[src/rtl/multi_queue_fifo_writer.sv]
// Round-robin arbiter feeding one registered write port of a multi-queue FIFO.
// Optional macro MULTI_QUEUE_WRITER_TARGET_CHECK_EN drops out-of-range targets and raises err_bad_target.
module multi_queue_fifo_writer #(
    parameter int INPUT_COUNT = 2,
    parameter int QUEUE_COUNT = 2,
    parameter int DATA_WIDTH  = 32,
    localparam int TW = (QUEUE_COUNT > 1) ? $clog2(QUEUE_COUNT) : 1,
    localparam int IW = (INPUT_COUNT > 1) ? $clog2(INPUT_COUNT) : 1
) (
    input  logic                              clk,
    input  logic                              rst_n,
    input  logic [INPUT_COUNT-1:0]            in_valid,
    output logic [INPUT_COUNT-1:0]            in_ready,
    input  logic [INPUT_COUNT*TW-1:0]         in_target,
    input  logic [INPUT_COUNT*DATA_WIDTH-1:0] in_payload,
    output logic                              out_valid,
    output logic [TW-1:0]                     out_target,
    output logic [DATA_WIDTH-1:0]             out_payload,
    input  logic [QUEUE_COUNT-1:0]            out_ready,
    output logic                              err_bad_target
);

    logic                  r_valid;
    logic [TW-1:0]         r_target;
    logic [DATA_WIDTH-1:0] r_payload;
    logic [IW-1:0]         r_rr;

    logic [TW-1:0]         w_tgt [INPUT_COUNT];
    logic [DATA_WIDTH-1:0] w_pay [INPUT_COUNT];
    logic                  w_write;
    logic                  w_free;
    logic                  w_grant_any;
    logic [IW-1:0]         w_grant_idx;
    logic                  w_take;
    logic [TW-1:0]         w_sel_tgt;
    logic [DATA_WIDTH-1:0] w_sel_pay;
    logic [IW-1:0]         w_rr_next;
    logic                  w_bad;

    genvar gi;
    generate
        for (gi = 0; gi < INPUT_COUNT; gi++) begin : g_unpack
            assign w_tgt[gi]    = in_target[gi*TW +: TW];
            assign w_pay[gi]    = in_payload[gi*DATA_WIDTH +: DATA_WIDTH];
            assign in_ready[gi] = w_take && (w_grant_idx == IW'(gi));
        end
    endgenerate

    // Holding register may accept a new word when empty or draining this cycle; nothing is granted in reset.
    assign w_write = r_valid && out_ready[r_target];
    assign w_free  = rst_n && (!r_valid || w_write);

    // Scan from highest offset down so the requester closest to r_rr wins.
    always_comb begin
        w_grant_any = 1'b0;
        w_grant_idx = '0;
        for (int k = INPUT_COUNT - 1; k >= 0; k--) begin
            if (in_valid[(int'(r_rr) + k) % INPUT_COUNT]) begin
                w_grant_any = 1'b1;
                w_grant_idx = IW'((int'(r_rr) + k) % INPUT_COUNT);
            end
        end
    end

    assign w_take    = w_free && w_grant_any;
    assign w_sel_tgt = w_tgt[w_grant_idx];
    assign w_sel_pay = w_pay[w_grant_idx];
    assign w_rr_next = (w_grant_idx == IW'(INPUT_COUNT - 1)) ? '0 : w_grant_idx + 1'b1;

`ifdef MULTI_QUEUE_WRITER_TARGET_CHECK_EN
    logic r_err;

    assign w_bad = 32'(w_sel_tgt) >= 32'(QUEUE_COUNT);

    always_ff @(posedge clk or negedge rst_n) begin
        if (!rst_n) begin
            r_err <= 1'b0;
        end else if (w_take && w_bad) begin
            r_err <= 1'b1;
        end
    end

    assign err_bad_target = r_err;
`else
    assign w_bad          = 1'b0;
    assign err_bad_target = 1'b0;
`endif

    always_ff @(posedge clk or negedge rst_n) begin
        if (!rst_n) begin
            r_valid   <= 1'b0;
            r_target  <= '0;
            r_payload <= '0;
            r_rr      <= '0;
        end else if (w_take) begin
            r_rr <= w_rr_next;
            // A rejected word is consumed but never presented; the slot is free, so it ends up empty.
            if (w_bad) begin
                r_valid <= 1'b0;
            end else begin
                r_valid   <= 1'b1;
                r_target  <= w_sel_tgt;
                r_payload <= w_sel_pay;
            end
        end else if (w_write) begin
            r_valid <= 1'b0;
        end
    end

    assign out_valid   = r_valid;
    assign out_target  = r_target;
    assign out_payload = r_payload;

endmodule

[config.mk]
export PLATFORM = asap7
export DESIGN_NAME = multi_queue_fifo_writer
export DESIGN_NICKNAME = d
export VERILOG_FILES = /design/src/rtl/multi_queue_fifo_writer.sv
export SDC_FILE = /design/constraint.sdc
export NUM_CORES = 1
export LEC_CHECK = 0
export ABC_AREA = 1
export BUFFER_PORTS_ARGS = -buffer_cell BUFx2_ASAP7_75t_R
export CAP_MARGIN = 30
export CORE_AREA = 1 1 12.6 9.9
export CORNER = TC
export DETAILED_ROUTE_END_ITERATION = 10
export DIE_AREA = 0 0 13.6 10.9
export PLACE_DENSITY = 0.71
export SYNTH_ARGS = -nofsm -noshare
export SYNTH_HDL_FRONTEND = slang
export SYNTH_SLANG_ARGS = --single-unit
[constraint.sdc]
# times in ps, capacitances in fF
create_clock -name clk -period 260 [get_ports clk]
set_input_delay 39 -clock clk [delete_from_list [all_inputs] [get_ports clk]]
set_output_delay 39 -clock clk [all_outputs]
set_load 2 [all_outputs]
; After elaboration in Yosys (flattened, before gate mapping)
; Index checks and enable logic that the tools add are counted.
[op_classes]
addsub = 2
order_cmp = 4
mux = 20
n_bitwise = 3
reduce_logical = 8
[ops]
columns = cell, n
row1 = $mux 32, 3
row2 = $mux 1, 17
row3 = $logic_and 1x1->1, 5
row4 = $lt 1x2->1 const B, 2
row5 = $lt 2x3->1 const B, 1
row6 = $add 1x1->1 const B, 2
row7 = $ge 2x2->1 const B, 1
row8 = $not 1->2, 1
row9 = $reduce_bool 2->1, 1
row10 = $and 1x1->1 const A, 1
row11 = $logic_not 1->1, 1
row12 = $logic_or 1x1->1, 1
row13 = $not 1->1, 1
[word_totals]
ff_bits = 35
inputBits = 72
output_inout_bits = 37

; Depth between registers and ports, before layout
; Gate-level depths: netlist of the first run.
[logic_depth]
ltp_word = 11
mapped_depth = 8
ltp_nobuf = 5

; Least setup slack after synthesis of the first run
; OpenSTA, ideal clock, no wires.
[synth_timing]
path_type = reg2out
start = register r_target, in the netlist out_target
end = output in_ready[1]
t_arrival_ps = 192.8
required_ps = 221.0
setup_slack_ps = 28.2
path_stages_with_launch = 7
path_cell_list = DFFASRHQNx1 INVx2 NAND2x1 AOI21x1 BUFx6f BUFx12f AND2x2
[synth_between]
elab_chain_cells = 7
[synth_rtl]
columns = item, line_no
row1 = from (decl), 24  ; logic [TW-1:0] r_target;
row2 = from (signal assigned), 102  ; r_target <= w_sel_tgt;
row3 = $mux 1 (not written as such) (2 in a row), 50  ; assign w_write = r_valid && out_ready[r_target];
row4 = $logic_and 1x1->1, 50
row5 = $logic_or 1x1->1, 51  ; assign w_free = rst_n && (!r_valid || w_write);
row6 = $logic_and 1x1->1, 51
row7 = $logic_and 1x1->1, 65  ; assign w_take = w_free && w_grant_any;
row8 = $logic_and 1x1->1, 45  ; assign in_ready[gi] = w_take && (w_grant_idx == IW'(gi));
row9 = to (decl), 13  ; output logic [INPUT_COUNT-1:0] in_ready,
; No other way between the ends. The select of a mux whose other input is x is not followed.

; Worst setup path after layout of the first run
[layout_timing]
start = register r_target, in the netlist out_target
end = output in_ready[0]
; The elaborated chain is that of the path after synthesis.

==> results of run 1 <==
## cell usage in the layout, fill, tap and decap left out, drive strengths merged
| cell type | count |
|---|---|
| OAI21 | 68 |
| AOI211 | 33 |
| TIEHI | 35 |
| AOI21 | 35 |
| NAND2 | 36 |
| AO21 | 1 |
| BUF | 141 |
| DFFASRHQN | 35 |
| AND2 | 3 |
| TIELO | 1 |
| INV | 103 |
## critical path, delay by kind of cell, from the launching register on
| family | cells | cell delay, ps |
|---|---|---|
| flops | 1 | 68 |
| compound gates | 1 | 18 |
| simple gates | 2 | 20 |
| buf+inv | 4 | 68 |
## where the power goes
group / internal (W) / total, W / switching (W)
combinational: 0.000216 / 0.000573 / 0.000358
sequential: 0.000247 / 0.000270 / 0.0000231
clock: 0.0000641 / 0.000116 / 0.0000516
## per-stage QoR
stage / cell area (µm²) / cells
finish: 55.7 / 555
global route: 55.7 / 555
CTS: 55.4 / 551
detailed placement: 53.6 / 536
global placement: 53.6 / 536
floorplan: 45.4 / 380
## flip-flops by register name, summed over array words and instances (netlist names)
name         cells
out_target       1
out_payload     32
r_rr             1
out_valid        1
## cells by family after synthesis
kind of cell / synth area share, %
AO/OA/AOI/OAI: 40.7
buffers and inverters: 17.3
AND/OR/NAND/NOR: 11.5
flip-flops: 30.2
other: 0.199
## routing by layer
layer  vias to the layer above  wire length, µm  track usage [%]
M4                          62              100             2.91
M3                         210              471             16.4
M5                           0               55             3.25
M2                        1825              372             19.4
M6                           0                0                0
M1                        1324                -                -
M7                           -                0                0
## what timing repair did
item / CTS / global route
setup endpoints to repair: 2 / 2
hold endpoints to repair: 0 / 0
pin swaps: 3 / 3
setup buffers: 7 / 4
gates resized for setup: 7 / 0
## final cells by class
type	count	area, µm²	share of cell area, %
clock buffer	8	0.933	1.67
inverter	103	4.53	8.14
multi-input combinational	176	23.1	41.4
sequential	35	13.3	23.8
tap	64	1.87	3.35
tie	36	1.57	2.83
timing repair buffer	133	10.5	18.8
## how the worst min path moves through the flow
stage	from	end	slack (ps)	cells after the start
floorplan	rst_n	out_payload[0]	18	0
global placement	out_payload[3]	out_payload[3]	67	3
detailed placement	out_payload[28]	out_payload[28]	68	3
CTS	in_payload[2]	out_payload[2]	17	5
global route	rst_n	out_payload[19]	17	2
finish	rst_n	out_payload[19]	17	2
==> flow_summary.ini, run 1 <==
[synthesis]
yosysTopAreaCell = DFFASRHQNx1
yosysMostFrequentCell = INVx1
synth_area_um2 = 43.9
synth_area_leaders = DFFASRHQNx1 (30%), OAI21x1 (18%), AOI211x1 (13%), INVx1 (10%), NAND2x2 (9.3%)
ys.flop_type = DFFASRHQNx1
ys_seq_area_share_pct = 30.2
ys_ff_latch = 35
postSynth.asyncResetShare_pct = 100
netlist_instances = 346
synth.avg_cell_area_um2 = 0.127
synth_commonest_cells = INVx1 (101), OAI21x1 (68), AOI21x1 (35), DFFASRHQNx1 (35), AOI211x1 (33)
ys_types = 16
ys.warnings.count = 1
synth_top_area_share_pct = 30.2

[routing]
wl_um = 999
drt-wirelength-per-cell_um = 1.80
drt_iter0_markers = 65
dr.pass1.iters = 2
via_count = 3421
via_per_inst = 6.16
drcViolationCount = 0
antenna_left = 0

[placed_design]
portBuffers = 107
dpl.hpwl_um = 748
place_ws_ps = 22.5
gp_congestion = 0.543

[power_and_ir_drop]
p_leak_nw = 35.1
ir_drop_uv = 4390
total_power_w = 0.000959
powerDensity_mw_per_mm2 = 17200

[final_layout]
nFillCells = 588
utilization_pct = 55.8
nets = 562
area_growth_pct = 27.0
antenna_cells = 0
drive_gt1_share_pct = 35.8

[timing]
setup_slack_ps = -9.16
slew_violations = 0
fin_hold_ws_ps = 16.7
maxSlewHeadroom_pct = 55.5
worst_pin_slew_ps = 142
clock_skew_ps = 2.37
rsz0062_at_grt = true
final.min_clock_period_ps = 269
timing.final.crit_share_pct = 104
fmax_mhz = 3720
tns_ps = -18.0
final_hold_viol_count = 0
setup_violations = 2

[grt]
grt_max_degree = 36
grt_first_pass_wirelength_mm = 1.63
track_usage_pct = 8.55
gr-total-overflow = 0
grt_pass1_vias = 3410

[setup_path]
crit_path_start_kind = register
crit_top_cell = NAND2x2
cp_cell_sequence = INVx2, NAND2x2, AOI21x1, BUFx6f, NAND2x2, INVx1, BUFx3
slowest_stage = DFFASRHQNx1
crit_arrival_ps = 230
worstPathRequired_ps = 221
end_kind = primary output
r2r_setup_slack_ps = 8
critical-path-max-stage-delay_ps = 68
r2r_cells = 7
rr_endpoint = out_payload[15]
cp-startpoint = out_target
rr_startpoint = out_target
critPathMaxFanout = 4
criticalPathCategory = reg -> out
endpoint = in_ready[0]

[min_path]
hp-class = in -> async

[floorplan]
die_area_um2 = 148
fp.dieH_um = 10.9
core_um2 = 99.8
die_w_um = 13.6
initial_core_util_pct = 43.9
ios = 109
rows = 32

[outcome]
violations = setup timing
status = finished with violations

[clock_network]
cts_max_level = 2
root_buffer = BUFx4
insertion_delay_ps = 54
cts_sinks = 35
cts_tree = built
cts_hold_buf = 0
cts_buffers = 5
clockBufferDepth = 2
clk_pin_slew_ps = 21

[run]
maxCapViolCount = 0
(Power assumes the default switching activity.)
==> run 2: changes to the inputs <==
- CELL_PAD_IN_SITES_DETAIL_PLACEMENT: unset -> 1
- CELL_PAD_IN_SITES_GLOBAL_PLACEMENT: unset -> 2
- CORE_AREA: 1 1 12.6 9.9 -> 1 1 9.9 16.6
- DIE_AREA: 0 0 13.6 10.9 -> 0 0 10.9 17.6
- PLACE_DENSITY: 0.71 -> unset
- PLACE_DENSITY_LB_ADDON: unset -> 0.1
- clock period: 260 -> 275 ps (I/O delays scaled with it)
==> run 2 against run 1 <==
  * The run now ends clean
  * Worst setup slack better by 13 ps
  * Non-clock buffer count is 7 lower
  * Die area up 29%
  * Core utilization is 15 points lower
  * Clock skew about the same
  * Power fell by 9.9%
  * First-iteration DRC count is 46% lower
  * Sequential share of layout area shrank 0.11 points
  * Clock power shrank 25%
  * Largest cell class unchanged
  * Largest power group unchanged
==> flow_summary.ini, run 2 (synthesis gave the netlist of run 1 again) <==
[clock_network]
cts_buffers = 5
insertion_delay_ps = 54
root_buffer = BUFx4
cts_max_level = 2
cts_tree = built
cts_hold_buf = 0
clockBufferDepth = 2
cts_sinks = 35
clk_pin_slew_ps = 21

[final_layout]
stdcell_count = 596
final_area_um2 = 56.0
nFillCells = 930
nets = 555
area_growth_pct = 27.6
drive_gt1_share_pct = 34.4
multiInputGateArea_um2 = 23.0
antenna_cells = 0
most-common-layout-cells = BUFx2 (106), INVx1 (101), OAI21x1 (68)
regArea_um2 = 13.3
utilization_pct = 41.1
largest_reg_flops = 32
final_common_cell = BUFx2

[power_and_ir_drop]
p_leak_nw = 33.3
powerDensity_mw_per_mm2 = 15400
ir_drop_uv = 3230
total_power_w = 0.000864

[routing]
drt_iter0_markers = 35
drt-wirelength-per-cell_um = 1.87
via_per_inst = 5.46
wl_mm = 1.12
drcViolationCount = 0
dr.pass1.iters = 3
via_count = 3256
antenna_left = 0

[setup_path]
crit_path_start_kind = register
r2r_setup_slack_ps = 18
worstPathRequired_ps = 234
cp-startpoint = out_target
crit_arrival_ps = 230
critPathMaxFanout = 4
criticalPathCategory = reg -> out
rr_startpoint = out_target
end_kind = primary output

[grt]
gr-total-overflow = 0
grt_first_pass_wirelength_mm = 1.76
track_usage_pct = 7.34
grt_pass1_vias = 3535
grt_max_degree = 36

[floorplan]
initial_core_util_pct = 32.2
die_w_um = 10.9
fp.dieH_um = 17.6
die_area_um2 = 192
core_um2 = 136
rows = 57
ios = 109

[timing]
timing.final.crit_share_pct = 98.6
slew_violations = 0
final_hold_viol_count = 0
final.min_clock_period_ps = 271
rsz0062_at_grt = true
clock_skew_ps = 2.32
setup_violations = 0
worst_pin_slew_ps = 130
fmax_mhz = 3690
maxSlewHeadroom_pct = 59.4

[placed_design]
dpl.hpwl_um = 842
portBuffers = 107
gp_congestion = 0.511
dp_cells = 585
dpl_cell_area_um2 = 54.9

[outcome]
status = completed

[min_path]
hp-start = in_payload[1]
hp-class = in -> reg

[run]
maxCapViolCount = 0
-- run 2: stage by stage --
| stage | TNS, ps | hold slack (ps) | setup WS [ps] |
|---|---|---|---|
| 3_3_place_gp | 0 | 67.0 | 29.7 |
| 2_1_floorplan | 0 | 20.1 | 40.9 |
| 4_1_cts | 0 | 18.5 | 0.0902 |
| 5_1_grt | -7.24 | 18.4 | -7.24 |
| 6_report | 0 | 20.0 | 3.90 |
| 3_5_place_dp | 0 | 67.0 | 25.6 |
-- run 2: final cells by class --
type                       count  share of cell area, %
multi-input combinational    176                   41.0
sequential                    35                   23.7
timing repair buffer         126                   17.4
inverter                     103                   8.10
tap                          114                   5.94
tie                           36                   2.81
clock buffer                   6                   1.04
-- run 2: worst paths after layout --
check / endpoint / depth (start not counted)
setup reg to reg: out_payload[17] / 7
max in group asynchronous: out_payload[4] / 2
hold / removal: out_payload[1] / 5
min in group asynchronous: out_payload[17] / 2
setup / recovery: in_ready[0] / 6
hold reg to reg: out_payload[2] / 3
-- run 2: per-layer routing --
metal,up-vias,wire (µm),global-route usage (%)
M3,137,625,17.4
M7,-,0,0
M6,0,0,0
M2,1751,372,13.0
M5,0,54,2.59
M4,60,63,2.29
M1,1308,-,-
-- run 2: repair_timing --
| action | in CTS | in global routing |
|---|---|---|
| pin swaps | 3 | 2 |
| setup buffers | 4 | 1 |
| setup endpoints to repair | 2 | 2 |
| endpoints found under the hold margin | 0 | 0 |
| cloned | 0 | 0 |
| gates resized for setup | 2 | 1 |
-- run 2: power breakdown --
part | switching (W) | total (W) | leakage [nW] | internal, W
clock network | 0.0000499 | 0.0000866 | 0.665 | 0.0000367
logic | 0.000333 | 0.000522 | 26.7 | 0.000189
registers | 0.0000219 | 0.000256 | 5.91 | 0.000234
-- run 2: critical path: stages (launching register included) --
cell and delay, ps:
DFFASRHQNx1 70, INVx2 21, NAND2x2 12, AOI21x1 22, NAND2x1 17, INVx1 14
BUFx3 20
==> run 3: changes to the inputs <==
- ABC_AREA: 1 -> unset
- CORE_AREA: 1 1 9.9 16.6 -> 1 1 8.9 14.9
- DIE_AREA: 0 0 10.9 17.6 -> 0 0 9.9 15.9
==> run 3 against run 2 <==
  * Combinational power shrank 28%
  * Sequential power shrank 4%
  * Via count shrank 18%
  * Global-route usage shrank 0.46 points
  * Die area shrank 18%
  * Synthesized cell count shrank 32%
  * Design area shrank 22%
  * Clock power shrank 3.8%
  * Worst setup slack lost 2.4 ps
  * Maximum frequency shrank 0.88%
  * Routed wire length shrank 22%
  * Largest power group unchanged
==> flow_summary.ini, run 3 <==
[final_layout]
nets = 452
utilization_pct = 40.2
most-common-layout-cells = BUFx2 (106), OA21x2 (67), DFFASRHQNx1 (35), TIEHIx1 (35)
final_area_um2 = 43.4
drive_gt1_share_pct = 54.1
largest_reg_flops = 32
area_growth_pct = 42.5
final_common_cell = BUFx2
nFillCells = 747
antenna_cells = 0

[routing]
m2Wirelength_um = 311
drt_iter0_markers = 38
antenna_left = 0
dr_wl_m3_um = 426
via_per_inst = 5.52
via_count = 2655
drcViolationCount = 0
wl_um = 875
drt-wirelength-per-cell_um = 1.82
dr.pass1.iters = 3
wl_m4_um = 68

[timing]
clock_skew_ps = 2.73
final_hold_viol_count = 0
timing.final.crit_share_pct = 99.5
maxSlewHeadroom_pct = 62.7
rsz0062_at_grt = true
slew_violations = 0
setup_violations = 0
worst_pin_slew_ps = 120
final.min_clock_period_ps = 273
fmax_mhz = 3660

[grt]
grt_max_degree = 37
grt_first_pass_wirelength_mm = 1.34
gr-total-overflow = 0
grt_pass1_vias = 2775
track_usage_pct = 6.89

[min_path]
hp-class = in -> reg

[synthesis]
synth_area_um2 = 30.4
synth_commonest_cells = OA21x2 (67), DFFASRHQNx1 (35), AO21x1 (33), INVx1 (33), OR3x1 (33)
yosysMostFrequentCell = OA21x2
ys_seq_area_share_pct = 43.6
ys_types = 22
netlist_instances = 234
synth_top_area_share_pct = 43.6
yosysTopAreaCell = DFFASRHQNx1
ys_ff_latch = 35
postSynth.asyncResetShare_pct = 100
ys.flop_type = DFFASRHQNx1
synth.avg_cell_area_um2 = 0.130
ys.warnings.count = 1
synth_area_leaders = DFFASRHQNx1 (44%), OA21x2 (22%), AO21x1 (9.5%), OR3x1 (9.5%), INVx1 (4.7%)

[clock_network]
root_buffer = BUFx4
cts_hold_buf = 0
clk_pin_slew_ps = 20
insertion_delay_ps = 54
cts_max_level = 2
cts_tree = built
cts_sinks = 35
clockBufferDepth = 2
cts_buffers = 5

[placed_design]
portBuffers = 107
dpl_cell_area_um2 = 42.0
dpl.hpwl_um = 654
gp_congestion = 0.535

[power_and_ir_drop]
internal_power_w = 0.000463
pwr-share-clk_pct = 11.8
ir_drop_uv = 2670
total_power_w = 0.000705
p_comb_share_pct = 53.2
p_switching_w = 0.000242
p_leak_nw = 30.6
swShare_pct = 34.3
seq_power_share_pct = 35.0
powerDensity_mw_per_mm2 = 16300

[floorplan]
initial_core_util_pct = 28.2
die_w_um = 9.90
rows = 51
ios = 109
fp.dieH_um = 15.9
die_area_um2 = 157
core_um2 = 108

[setup_path]
crit_arrival_ps = 232
cpLargestDelayFamily = flip-flops
worstPathRequired_ps = 234
criticalPathCategory = reg -> out
cp_cell_sequence = BUFx3, INVx3, AO211x2, AND3x4, BUFx6f
end_kind = primary output
critical-path-max-stage-delay_ps = 62
crit_path_start_kind = register
crit_buf_inv = 3
critPathMaxFanout = 4
slowest_stage = DFFASRHQNx1

[run]
maxCapViolCount = 0

[outcome]
status = completed
## run 3: worst paths after layout
kind / startpoint / to / slack (ps) / cells after the start
setup / recovery: out_target / in_ready[1] / 2 / 5
max in group asynchronous: rst_n / out_payload[1] / 222 / 2
min in group asynchronous: rst_n / out_payload[17] / 21 / 2
hold reg to reg: r_rr / r_rr / 61 / 1
setup reg to reg: out_target / out_payload[13] / 20 / 7
hold / removal: in_valid[0] / out_valid / 11 / 3
## run 3: timing repair
item | 4_1_cts | 5_1_grt
setup endpoints to repair | 2 | 2
setup buffers | 5 | 1
endpoints found under the hold margin | 0 | 0
resized for setup | 8 | 0
pin swaps | 4 | 0
## run 3: cell type report
cell class | count | area (µm²) | area share, %
Clock buffer | 6 | 0.583 | 1.34
Tap cell | 102 | 2.97 | 6.85
Timing Repair Buffer | 124 | 9.43 | 21.7
Inverter | 35 | 1.57 | 3.63
Sequential cell | 35 | 13.3 | 30.6
Multi-Input combinational cell | 143 | 14.0 | 32.2
Tie cell | 36 | 1.57 | 3.63
## run 3: stage by stage
step                      setup TNS, ps  cells  hold WS [ps]  setup slack [ps]
after global placement                0    469          61.5              30.3
final                                 0    481          11.2              1.50
after detailed placement              0    469          62.7              26.8
after global routing              -11.8    481          10.2             -6.31
after CTS                         -2.37    480          10.2             -2.37
after floorplan                       0    268          20.1              39.5
## run 3: power groups by stage
stage          sequential [W]  clock (W)  combinational [W]
2_1_floorplan        0.000250          0           0.000265
3_3_place_gp         0.000252          0           0.000368
3_5_place_dp         0.000252          0           0.000368
4_1_cts              0.000247  0.0000861           0.000381
5_1_grt              0.000249  0.0000897           0.000396
6_report             0.000247  0.0000833           0.000376
## run 3: per-layer routing
layer	vias up	track usage, %	share of wire [%]
M5	0	3.27	7.8
M4	63	2.71	7.8
M2	1422	12.9	36
M1	1037	-	-
M6	0	0	0
M7	-	0	0
M3	133	14.7	49
## run 3: worst min-delay path: stages
cell	delay, ps
BUFx2	18
OAI21x1	13
NAND2x1	9
## run 3: logic make-up after synthesis
group	after synthesis	synth area share, %
AOI/OAI and AO/OA	103	33.5
buffers and inverters	54	10.6
DFF	35	43.6
other	2	0.287
and+or+nand+nor	40	12.1
